File: src/rtl/if_fetch_if.sv
// Instruction-memory request/grant bus between the fetch unit (master) and memory (slave).
interface if_fetch_if #(
    parameter int unsigned ADDR_W  = 32,
    parameter int unsigned INSTR_W = 32
);
    logic               mem_req;
    logic [ADDR_W-1:0]  mem_addr;
    logic               mem_gnt;
    logic               mem_rvalid;
    logic [INSTR_W-1:0] mem_rdata;

    modport master (
        output mem_req, mem_addr,
        input  mem_gnt, mem_rvalid, mem_rdata
    );

    modport slave (
        input  mem_req, mem_addr,
        output mem_gnt, mem_rvalid, mem_rdata
    );
endinterface

File: src/rtl/if_fetch_unit.sv
// Fetch front end: owns the PC, keeps one request outstanding to instruction memory,
// and presents PC/instruction to IF/ID with freeze skid and branch redirect.
//
//  state  | meaning
//  S_REQ  | mem_req asserted at pc_reg, waiting for grant
//  S_WAIT | request granted, waiting for rvalid (dropped if kill is set)
//  S_HOLD | data returned while output slot was frozen; parked in skid
module if_fetch_unit #(
    parameter int unsigned       ADDR_W   = 32,
    parameter int unsigned       INSTR_W  = 32,
    parameter logic [ADDR_W-1:0] RESET_PC = '0,
    parameter int unsigned       PC_STEP  = 4
) (
    input  logic               clk,
    input  logic               rst,
    input  logic               freeze_i,
    input  logic               branch_taken_i,
    input  logic [ADDR_W-1:0]  branch_addr_i,
    if_fetch_if.master         mem,
    output logic [ADDR_W-1:0]  pc_o,
    output logic [INSTR_W-1:0] instruction_o,
    output logic               if_valid_o
);

    localparam logic [ADDR_W-1:0] STEP = ADDR_W'(PC_STEP);

    typedef enum logic [1:0] {
        S_REQ  = 2'd0,
        S_WAIT = 2'd1,
        S_HOLD = 2'd2
    } state_t;

    state_t             state_q, state_d;
    logic [ADDR_W-1:0]  pc_reg_q, pc_reg_d;
    logic [ADDR_W-1:0]  req_pc_q, req_pc_d;
    logic               kill_q, kill_d;
    logic               valid_q, valid_d;
    logic [ADDR_W-1:0]  pc_out_q, pc_out_d;
    logic [INSTR_W-1:0] instr_q, instr_d;
    logic [ADDR_W-1:0]  skid_pc_q, skid_pc_d;
    logic [INSTR_W-1:0] skid_instr_q, skid_instr_d;

    always_ff @(posedge clk) begin
        if (rst) begin
            state_q      <= S_REQ;
            pc_reg_q     <= RESET_PC;
            req_pc_q     <= '0;
            kill_q       <= 1'b0;
            valid_q      <= 1'b0;
            pc_out_q     <= '0;
            instr_q      <= '0;
            skid_pc_q    <= '0;
            skid_instr_q <= '0;
        end else begin
            state_q      <= state_d;
            pc_reg_q     <= pc_reg_d;
            req_pc_q     <= req_pc_d;
            kill_q       <= kill_d;
            valid_q      <= valid_d;
            pc_out_q     <= pc_out_d;
            instr_q      <= instr_d;
            skid_pc_q    <= skid_pc_d;
            skid_instr_q <= skid_instr_d;
        end
    end

    always_comb begin
        state_d      = state_q;
        pc_reg_d     = pc_reg_q;
        req_pc_d     = req_pc_q;
        kill_d       = kill_q;
        valid_d      = valid_q;
        pc_out_d     = pc_out_q;
        instr_d      = instr_q;
        skid_pc_d    = skid_pc_q;
        skid_instr_d = skid_instr_q;

        if (valid_q && !freeze_i) begin
            valid_d = 1'b0;
        end

        unique case (state_q)
            S_REQ: begin
                if (mem.mem_gnt) begin
                    req_pc_d = pc_reg_q;
                    pc_reg_d = pc_reg_q + STEP;
                    state_d  = S_WAIT;
                end
            end
            S_WAIT: begin
                if (mem.mem_rvalid) begin
                    state_d = S_REQ;
                    if (kill_q) begin
                        kill_d = 1'b0;
                    end else if (!valid_q || !freeze_i) begin
                        pc_out_d = req_pc_q + STEP;
                        instr_d  = mem.mem_rdata;
                        valid_d  = 1'b1;
                    end else begin
                        skid_pc_d    = req_pc_q;
                        skid_instr_d = mem.mem_rdata;
                        state_d      = S_HOLD;
                    end
                end
            end
            S_HOLD: begin
                if (!freeze_i) begin
                    pc_out_d = skid_pc_q + STEP;
                    instr_d  = skid_instr_q;
                    valid_d  = 1'b1;
                    state_d  = S_REQ;
                end
            end
            default: state_d = S_REQ;
        endcase

        // Redirect overrides everything above; an in-flight response must be killed.
        if (branch_taken_i) begin
            pc_reg_d = branch_addr_i;
            valid_d  = 1'b0;
            unique case (state_q)
                S_REQ: begin
                    if (mem.mem_gnt) begin
                        kill_d = 1'b1;
                    end
                end
                S_WAIT: begin
                    if (mem.mem_rvalid) begin
                        kill_d  = 1'b0;
                        state_d = S_REQ;
                    end else begin
                        kill_d = 1'b1;
                    end
                end
                default: state_d = S_REQ;
            endcase
        end
    end

    assign mem.mem_req   = (state_q == S_REQ);
    assign mem.mem_addr  = pc_reg_q;
    assign pc_o          = pc_out_q;
    assign instruction_o = instr_q;
    assign if_valid_o    = valid_q;

endmodule

File: src/flat_wrapper.sv
// flat-port wrapper written by rule: the top's interface ports become plain ports
module if_fetch_unit_flat 
#(
    parameter int unsigned       ADDR_W   = 32,
    parameter int unsigned       INSTR_W  = 32,
    parameter logic [ADDR_W-1:0] RESET_PC = '0,
    parameter int unsigned       PC_STEP  = 4
)
  (clk, rst, freeze_i, branch_taken_i, branch_addr_i, pc_o, instruction_o, if_valid_o, mem_mem_req, mem_mem_addr, mem_mem_gnt, mem_mem_rvalid, mem_mem_rdata);
  if_fetch_if #(.ADDR_W(ADDR_W), .INSTR_W(INSTR_W)) mem_i ();
  input  logic clk;
  input  logic rst;
  input  logic freeze_i;
  input  logic branch_taken_i;
  input  logic [ADDR_W-1:0] branch_addr_i;
  output logic [ADDR_W-1:0] pc_o;
  output logic [INSTR_W-1:0] instruction_o;
  output logic if_valid_o;
  output wire logic [$bits(mem_i.mem_req)-1:0] mem_mem_req;
  output wire logic [$bits(mem_i.mem_addr)-1:0] mem_mem_addr;
  input wire logic [$bits(mem_i.mem_gnt)-1:0] mem_mem_gnt;
  input wire logic [$bits(mem_i.mem_rvalid)-1:0] mem_mem_rvalid;
  input wire logic [$bits(mem_i.mem_rdata)-1:0] mem_mem_rdata;
  assign mem_mem_req = mem_i.mem_req;
  assign mem_mem_addr = mem_i.mem_addr;
  assign mem_i.mem_gnt = mem_mem_gnt;
  assign mem_i.mem_rvalid = mem_mem_rvalid;
  assign mem_i.mem_rdata = mem_mem_rdata;
  if_fetch_unit #(.ADDR_W(ADDR_W), .INSTR_W(INSTR_W), .RESET_PC(RESET_PC), .PC_STEP(PC_STEP)) u_core (.clk(clk), .rst(rst), .freeze_i(freeze_i), .branch_taken_i(branch_taken_i), .branch_addr_i(branch_addr_i), .mem(mem_i), .pc_o(pc_o), .instruction_o(instruction_o), .if_valid_o(if_valid_o));
endmodule
File: config.mk
export PLATFORM = asap7
export DESIGN_NAME = if_fetch_unit_flat
export DESIGN_NICKNAME = d
export VERILOG_FILES = /design/src/rtl/if_fetch_if.sv /design/src/rtl/if_fetch_unit.sv /design/src/flat_wrapper.sv
export SDC_FILE = /design/constraint.sdc
export NUM_CORES = 1
export LEC_CHECK = 0
export BUFFER_PORTS_ARGS = -buffer_cell BUFx2_ASAP7_75t_R
export CORE_UTILIZATION = 59
export CORNER = TC
export CTS_BUF_LIST = BUFx4_ASAP7_75t_R BUFx8_ASAP7_75t_R
export DETAILED_ROUTE_END_ITERATION = 8
export PLACE_DENSITY = 0.83
export SLEW_MARGIN = 0
export SYNTH_ARGS = -nofsm -noshare
export SYNTH_HDL_FRONTEND = slang
export SYNTH_SLANG_ARGS = --single-unit
File: constraint.sdc
# times in ps, capacitances in fF
create_clock -name clk -period 430 [get_ports clk]
set_clock_uncertainty 15 [all_clocks]
set_input_delay 21.5 -clock clk [delete_from_list [all_inputs] [get_ports clk]]
set_output_delay 21.5 -clock clk [all_outputs]
set_load 5 [all_outputs]
# After elaboration in Yosys (flattened, before gate mapping)

Index checks and enable logic that the tools add are counted.

Add/sub/neg operators: 3
Reduce and logical (&&, ||, !) cells: 13
Eq/ne operators: 6
Bitwise operators: 2
Mux-type cells: 34

Operators with widths:

| cell                                                   | number |
|---|---|
| two-way mux 32 bit                                     | 11 |
| one-hot mux 32 bit (2 select lines)                    | 2 |
| adder 32 x 3 -> 32 bit (second input constant)         | 3 |
| two-way mux 2 bit                                      | 7 |
| two-way mux 1 bit                                      | 10 |
| inequality test 2 bit (second input constant)          | 3 |
| one-hot mux 2 bit (3 select lines)                     | 1 |
| nonzero test 2 bit                                     | 3 |
| AND reduction 5 bit                                    | 1 |
| one-hot mux 1 bit (2 select lines)                     | 2 |
| one-hot mux 2 bit (2 select lines)                     | 1 |
| AND reduction 2 bit                                    | 2 |
| AND reduction 4 bit                                    | 1 |
| equality test 2 x 1 -> 1 bit (second input constant)   | 1 |
| equality test 2 bit (second input constant)            | 1 |
| logical NOT 1 bit                                      | 2 |
| logical NOT 2 bit                                      | 1 |
| inequality test 2 x 1 -> 1 bit (second input constant) | 1 |
| NOT 1 bit                                              | 2 |
| OR reduction 2 bit                                     | 1 |
| logical AND 1 bit                                      | 1 |
| logical OR 1 bit                                       | 1 |

Register bits: 196
Bits of input ports: 70
Output and inout port bits: 98

# Longest topological paths before layout

Gate-level depths: netlist of run 1.

Word-level depth: 9
Depth in mapped cells: 9
Mapped depth without buffers: 7

# Least setup slack after synthesis of run 1

OpenSTA, ideal clock, no wires.

Kind: reg2reg
Start: register u_core.state_q[1]
End: register u_core.pc_out_q[29], in the netlist u_core.pc_o[29]
Cell stages (with the launch flop): 10
Data arrival time: 352.2 ps
Path slack: 41.4 ps
Setup time: 21.4 ps
Path buffers: 2
Path through: DFFHQNx1 INVx1 BUFx2 AO21x1 AO22x1 OR3x1 BUFx3 OR4x1 OR4x1 NAND3x1

Word-level cells in the longest chain between the ends: 3
Elaborated cells between the ends (all ways): 9

RTL lines:

| item                                                                       | line                | text |
|---|---|---|
| start, declared                                                            | if_fetch_unit.sv:33 | `state_t state_q, state_d;` |
| start signal, assigned                                                     | if_fetch_unit.sv:55 | `state_q <= state_d;` |
| equality test 2 x 1 -> 1 bit / equality test 2 bit (equally long branches) | if_fetch_unit.sv:82 | `unique case (state_q)` |
| inequality test 2 bit (no line) (tied with other cells)                    | -                   |  |
| AND reduction 5 bit (no line)                                              | -                   |  |
| end signal, assigned                                                       | if_fetch_unit.sv:60 | `pc_out_q <= pc_out_d;` |
| end, declared                                                              | if_fetch_unit.sv:38 | `logic [ADDR_W-1:0] pc_out_q, pc_out_d;` |

Several ways; a longest one is shown, not always the timed one.
A chain may end at the register's enable or synchronous reset.

# Final worst setup path of run 1

Start: register u_core.pc_reg_q[5], in the netlist u_core.mem.mem_addr[5]
End: register u_core.pc_reg_q[30], in the netlist u_core.mem.mem_addr[30]

Word-level cells in the longest chain between the ends: 4

RTL lines:

| item                   | line                 | text |
|---|---|---|
| start, declared        | if_fetch_unit.sv:34  | `logic [ADDR_W-1:0] pc_reg_q, pc_reg_d;` |
| start signal, assigned | if_fetch_unit.sv:56  | `pc_reg_q <= pc_reg_d;` |
| adder 32 x 3 -> 32 bit | if_fetch_unit.sv:86  | `pc_reg_d = pc_reg_q + STEP;` |
| two-way mux 32 bit     | if_fetch_unit.sv:84  | `if (mem.mem_gnt) begin` |
| two-way mux 32 bit     | if_fetch_unit.sv:82  |  |
| two-way mux 32 bit     | if_fetch_unit.sv:118 | `if (branch_taken_i) begin` |

No other way between the ends. The select of a mux whose other input is x is not followed.

==> results.json, run 1 <==
{
  "cp.required_ps": 484,
  "r2r_slack_ps": 12,
  "ys_warn_count": 1,
  "cts-buffers-inserted": 17,
  "place_hpwl_mm": 2.067,
  "synth-adder-area-share_pct": 0,
  "cts_root_buf": "BUFx4",
  "clk_pin_slew_worst_paths_ps": 24,
  "fin_tns_setup_ps": 0,
  "slowest_stage": "OR5x1",
  "dp.cells": 1419,
  "first_iter_violations": 319,
  "finalCoreUtilization_pct": 73.13,
  "worst-setup-path-type": "register to register",
  "drtAntennaViolNets": 0,
  "synth_nets": 1266,
  "synth-seq-cells": 196,
  "viasPerCell": 7.149,
  "num_io_pins": 168,
  "synthCells": 1196,
  "p_seq_share_pct": 50.4,
  "placed_area_sq_um": 159.5,
  "drive_gt1_share_pct": 49.09,
  "syn_area_per_cell_sq_um": 0.1232,
  "yosys-top-cells-count": "DFFHQNx1, NAND2x1, OA211x2",
  "worstSetupStartpoint": "u_core.mem.mem_addr[5]$_SDFFE_PP0P_",
  "critPathArrivalTime_ps": 473,
  "vias": 11870,
  "relSlewSlack_pct": 39.35,
  "wl_m2_mm": 1.237,
  "start_kind": "register",
  "grt_max_degree": 80,
  "hold_path_end": "u_core.instruction_o[15]$_SDFFE_PP0P_",
  "die_w_um": 17.80,
  "rows": 58,
  "fmax_mhz": 2391,
  "fin_area_sq_um": 180.6,
  "status": "completed",
  "final-max-slew-violation-count": 0,
  "post-place-ws_ps": 3.419,
  "core_region_area_sq_um": 246.9,
  "die_y_um": 17.80,
  "synthSimpleGateAreaFrac_pct": 25.21,
  "synthArstFlopShare_pct": 0,
  "grt_pass1_vias": 10710,
  "antenna_cells": 0,
  "rsz0062_at_grt": "false",
  "nets": 1601,
  "crit_fanout": 6,
  "synthTopCellsByArea": "DFFHQNx1, OA211x2, NAND2x1, AO21x1, AND2x2",
  "max_stage_delay_ps": 64,
  "crit_chain": "OR5x1 > OR4x2 > OR4x1 > OR5x1 > XNOR2x1 > OA21x2 > NOR2x2 > BUFx2",
  "period_share_pct": 97.27,
  "port_buffers": 167,
  "synth_xor_area_share_pct": 3.939,
  "gp_congestion": 0.5660,
  "worstSkewPairLatency_ps": 83,
  "netlist.top_cell.by_area": "DFFHQNx1",
  "end_kind": "register",
  "hold_start": "mem_mem_rdata[15]",
  "synth_cell_types": 34,
  "setup-violations-final": 0,
  "dr.pass1.iters": 4,
  "m4_length_um": 318,
  "dieArea_sq_um": 316.8,
  "synth-main-ff-cell": "DFFHQNx1",
  "h-tree-depth": 4,
  "ys_seq_area_share_pct": 38.80,
  "cts_buffer_depth": 2,
  "synth_top_area_share_pct": 38.80,
  "power.density_mw_per_mm2": 6399,
  "drc": 0,
  "p_comb_share_pct": 17.0,
  "hold_class": "primary input to register",
  "wl_m3_mm": 1.496,
  "start_util_pct": 59.65,
  "synth_comb_area_leader": "simple AND/OR/NAND/NOR gates",
  "power.leakage_nw": 178.7,
  "p_sw_uw": 329.8,
  "final_hold_viol_count": 0,
  "p_total_mw": 1.155,
  "synth_compound_area_share_pct": 23.42,
  "cts_num_sinks": 196,
  "syn_to_final_growth_pct": 22.59,
  "path_common_cell": "OR5x1",
  "clock_power_share_pct": 32.6,
  "r2r_cells": 8,
  "hold_depth": 5,
  "grt_overflow": 0,
  "tightest_slew_ps": 194.1,
  "instances_no_fill": 1660,
  "internal_power_uw": 825.5,
  "swShare_pct": 28.54,
  "track_usage_pct": 11.91,
  "fin_crit_ps": 418.2,
  "reg2reg_from": "u_core.mem.mem_addr[5]$_SDFFE_PP0P_",
  "cts_tree": "done",
  "r2r_end": "u_core.mem.mem_addr[30]$_SDFFE_PP0P_",
  "ir_worst_vdd_mv": 2.562,
  "synth_most_common_cell": "DFFHQNx1",
  "setup_ws_ps": 11.75,
  "holdWs_ps": 4.814,
  "synth_area_sq_um": 147.3,
  "grt_pass1_wl_mm": 5.108,
  "routed_wl_mm": 3.152,
  "wl_per_cell_um": 1.899,
  "drv_cap": 0
}
routing by layer:
layer  track usage [%]  vias to the layer above  part of all wire (%)
M1                   -                     4707                     -
M2               29.00                     6275                    39
M3               23.04                      775                    47
M4               3.201                      109                    10
M5               3.082                        2                   3.1
M6                   0                        0                 0.032
M7                   0                        -                     0
cell usage in the layout, fill, tap and decap left out, types with 13 or more instances in the layout:
master    netlist  final
NAND2x1       175    174
AO21x1        101    100
OA21x2         23     23
BUFx2          88    371
OR2x2          22     22
AOI21x1        13     13
OR4x1          28     27
BUFx8           0     17
AND3x1         31     31
AND2x2         76     76
DFFHQNx1      196    196
INVx1         140    139
OA211x2       156    156
XNOR2x2        25     25
BUFx3           2     25
OR3x1          47     47
NOR2x1         21     21
how the worst max path moves through the flow:
stage	end	slack, ps	cells after the start
floorplan	u_core.pc_o[29]$_SDFFE_PP0P_	41	9
global placement	u_core.instruction_o[3]$_SDFFE_PP0P_	12	8
detailed placement	u_core.instruction_o[2]$_SDFFE_PP0P_	3	8
CTS	u_core.mem.mem_addr[30]$_SDFFE_PP0P_	3	8
global route	u_core.pc_o[29]$_SDFFE_PP0P_	3	7
finish	u_core.mem.mem_addr[30]$_SDFFE_PP0P_	12	8
final cells by class:
cell class                      count  area (sq um)
Timing Repair Buffer              406         30.69
Sequential cell                   196         57.15
Clock inverter                     12         2.391
Clock buffer                       20         3.281
Tap cell                          116         3.383
Inverter                          140         6.153
Multi-Input combinational cell    770         77.52
Fill cell                        1187         66.35
cells by family after synthesis:
kind of cell / count (synthesis)
xor gates and xnor gates: 36
buffers and inverters: 230
AOI/OAI and AO/OA: 320
and+or+nand+nor: 414
DFF: 196
critical path: cells and delay by family (launching register included):
| family | cells | cell delay [ps] |
|---|---|---|
| buffers and inverters | 1 | 20 |
| and+or+nand+nor | 5 | 252 |
| DFF | 1 | 59 |
| xor gates and xnor gates | 1 | 27 |
| AOI/OAI and AO/OA | 1 | 29 |
what timing repair did:
action	4_1_cts	5_1_grt
pin swaps	0	2
hold endpoints to repair	103	5
gates resized for setup	1	1
setup buffers	0	5
endpoints found under the setup margin	17	2
hold buffers	199	5
sequential cells by signal (all words and copies together) (netlist names):
signal,flops
u_core.kill_q,1
u_core.instruction_o,32
u_core.skid_instr_q,32
u_core.mem.mem_addr,32
u_core.req_pc_q,32
u_core.if_valid_o,1
u_core.skid_pc_q,32
u_core.pc_o,32
u_core.state_q,2
power by group through the flow:
stage          clock [mW]  sequential (mW)  combinational [mW]
2_1_floorplan           0            0.601               0.130
3_3_place_gp            0            0.604               0.166
3_5_place_dp            0            0.604               0.167
4_1_cts             0.378            0.583               0.194
5_1_grt             0.395            0.583               0.204
6_report            0.377            0.582               0.196
Note: power is estimated with default switching activity, not from simulation.
==> run 2, diff against run 1 <==
CORE_UTILIZATION = 40   (was 59)
PLACE_DENSITY = unset   (was 0.83)
RECOVER_POWER = 50   (was unset)
==> run 2 against run 1 <==
Compared with the run above:
- setup slack improved by 1.7 ps
- die area increased by 42%
- worst hold slack improved by 1.4 ps
- highest routed layer is now M5
- total power decreased by 2.0%
- fmax increased by 0.41%
- design area increased by 0.43%
- core utilization decreased by 23 points
- the run now ends with slew limit unresolved
- sequential power about the same
- sequential cell count unchanged
- critical path depth unchanged
- largest power group unchanged
- combinational power increased by 3%
- first-iteration DRC count decreased by 6.9%
==> results.json, run 2 (synthesis results as in run 1) <==
{
  "status": "finished with violations",
  "violations": "slew limit",
  "wl_m2_mm": 1.558,
  "dieArea_sq_um": 449.0,
  "port_buffers": 167,
  "post-place-ws_ps": 10.48,
  "num_io_pins": 168,
  "top_layer_used": "M5",
  "rsz0062_at_grt": "false",
  "reg2reg_from": "u_core.mem.mem_addr[2]$_SDFFE_PP0P_",
  "antenna_cells": 0,
  "nets": 1622,
  "cp.required_ps": 483,
  "r2r_slack_ps": 13,
  "clk_pin_slew_worst_paths_ps": 23,
  "h-tree-depth": 4,
  "die_y_um": 21.19,
  "wl_m3_mm": 1.516,
  "gp_congestion": 0.5594,
  "dr.pass1.iters": 4,
  "fin_tns_setup_ps": 0,
  "power.leakage_nw": 179.8,
  "hold_path_end": "u_core.instruction_o[22]$_SDFFE_PP0P_",
  "r2r_cells": 8,
  "first_iter_violations": 297,
  "die_w_um": 21.19,
  "fmax_mhz": 2401,
  "tightest_slew_ps": 367.5,
  "setup_ws_ps": 13.47,
  "core_region_area_sq_um": 361.3,
  "worst-setup-path-type": "register to register",
  "worstSkewPairLatency_ps": 83,
  "cts_tree": "done",
  "vias": 11670,
  "cts-buffers-inserted": 17,
  "wl_per_cell_um": 1.989,
  "rows": 70,
  "cts_num_sinks": 196,
  "drv_cap": 0,
  "place_hpwl_mm": 2.328,
  "hold_start": "mem_mem_rdata[22]",
  "syn_to_final_growth_pct": 23.11,
  "fin_crit_ps": 416.5,
  "final-max-slew-violation-count": 59,
  "grt_overflow": 0,
  "cts_buffer_depth": 2,
  "drive_gt1_share_pct": 49.65,
  "start_util_pct": 40.77,
  "critPathArrivalTime_ps": 470,
  "setup-violations-final": 0,
  "drc": 0,
  "start_kind": "register",
  "power.density_mw_per_mm2": 6243,
  "end_kind": "register",
  "ir_worst_vdd_mv": 2.510,
  "p_total_mw": 1.132,
  "m4_length_um": 227,
  "track_usage_pct": 9.039,
  "layout_common_cells": "BUFx2, DFFHQNx1, NAND2x1, OA211x2, INVx1",
  "relSlewSlack_pct": -14.84,
  "grt_pass1_wl_mm": 5.360,
  "finalCoreUtilization_pct": 50.19,
  "crit_fanout": 6,
  "worstSetupStartpoint": "u_core.mem.mem_addr[2]$_SDFFE_PP0P_",
  "routed_wl_mm": 3.387,
  "postCtsSetupRepairBufs": 0,
  "final_hold_viol_count": 0,
  "hold_depth": 5,
  "grt_pass1_vias": 10740,
  "hold_class": "primary input to register",
  "final_common_cell": "BUFx2",
  "cts_root_buf": "BUFx4",
  "r2r_end": "u_core.mem.mem_addr[30]$_SDFFE_PP0P_",
  "grt_max_degree": 65,
  "period_share_pct": 96.87,
  "viasPerCell": 6.854,
  "drtAntennaViolNets": 0
}
## run 2: how the worst max path moves through the flow
stage                                           endpoint  cells after the start
floorplan                   u_core.pc_o[29]$_SDFFE_PP0P_                      9
global route        u_core.mem.mem_addr[30]$_SDFFE_PP0P_                      8
global placement            u_core.pc_o[29]$_SDFFE_PP0P_                      8
CTS                         u_core.pc_o[29]$_SDFFE_PP0P_                      8
detailed placement          u_core.pc_o[29]$_SDFFE_PP0P_                      8
finish              u_core.mem.mem_addr[30]$_SDFFE_PP0P_                      8
## run 2: repair_timing
action	CTS	global route
endpoints found under the setup margin	0	19
hold endpoints to repair	105	11
hold buffers	202	11
resized for setup	0	2
## run 2: worst max-delay path: stages, from the launching register on
cell	delay [ps]
DFFHQNx1	67
OR5x1	64
OR4x1	49
OR4x1	55
OR5x1	65
XNOR2x1	27
OA21x2	28
NOR2x2	10
BUFx2	20
## run 2: where the power goes
group | internal, mW | switching (mW) | total, mW
Clock | 0.150 | 0.199 | 0.349
Sequential | 0.563 | 0.0181 | 0.581
Combinational | 0.102 | 0.100 | 0.202
Total | 0.815 | 0.317 | 1.13
## run 2: cell type report
cell class	instances	area (sq um)
Multi-Input combinational cell	770	77.51
Clock buffer	18	3.076
Inverter	140	6.138
Sequential cell	196	57.15
Tap cell	140	4.082
Fill cell	1953	179.9
Timing Repair Buffer	427	32.18
Clock inverter	12	1.210
## run 2: routing by layer
metal / GRT usage [%] / up-vias
M7: 0 / -
M6: 0 / 0
M5: 2.078 / 0
M4: 2.522 / 91
M3: 16.74 / 538
M2: 22.87 / 6297
M1: - / 4747
## run 2: metrics by stage
step           instances  instance area, sq um  hold WS, ps
2_1_floorplan       1196                 147.3        13.80
3_3_place_gp        1460                 161.6        34.51
3_5_place_dp        1460                 161.6        33.75
4_1_cts             1692                 180.7       0.6698
5_1_grt             1703                 181.3       0.2239
6_report            1703                 181.3        6.225
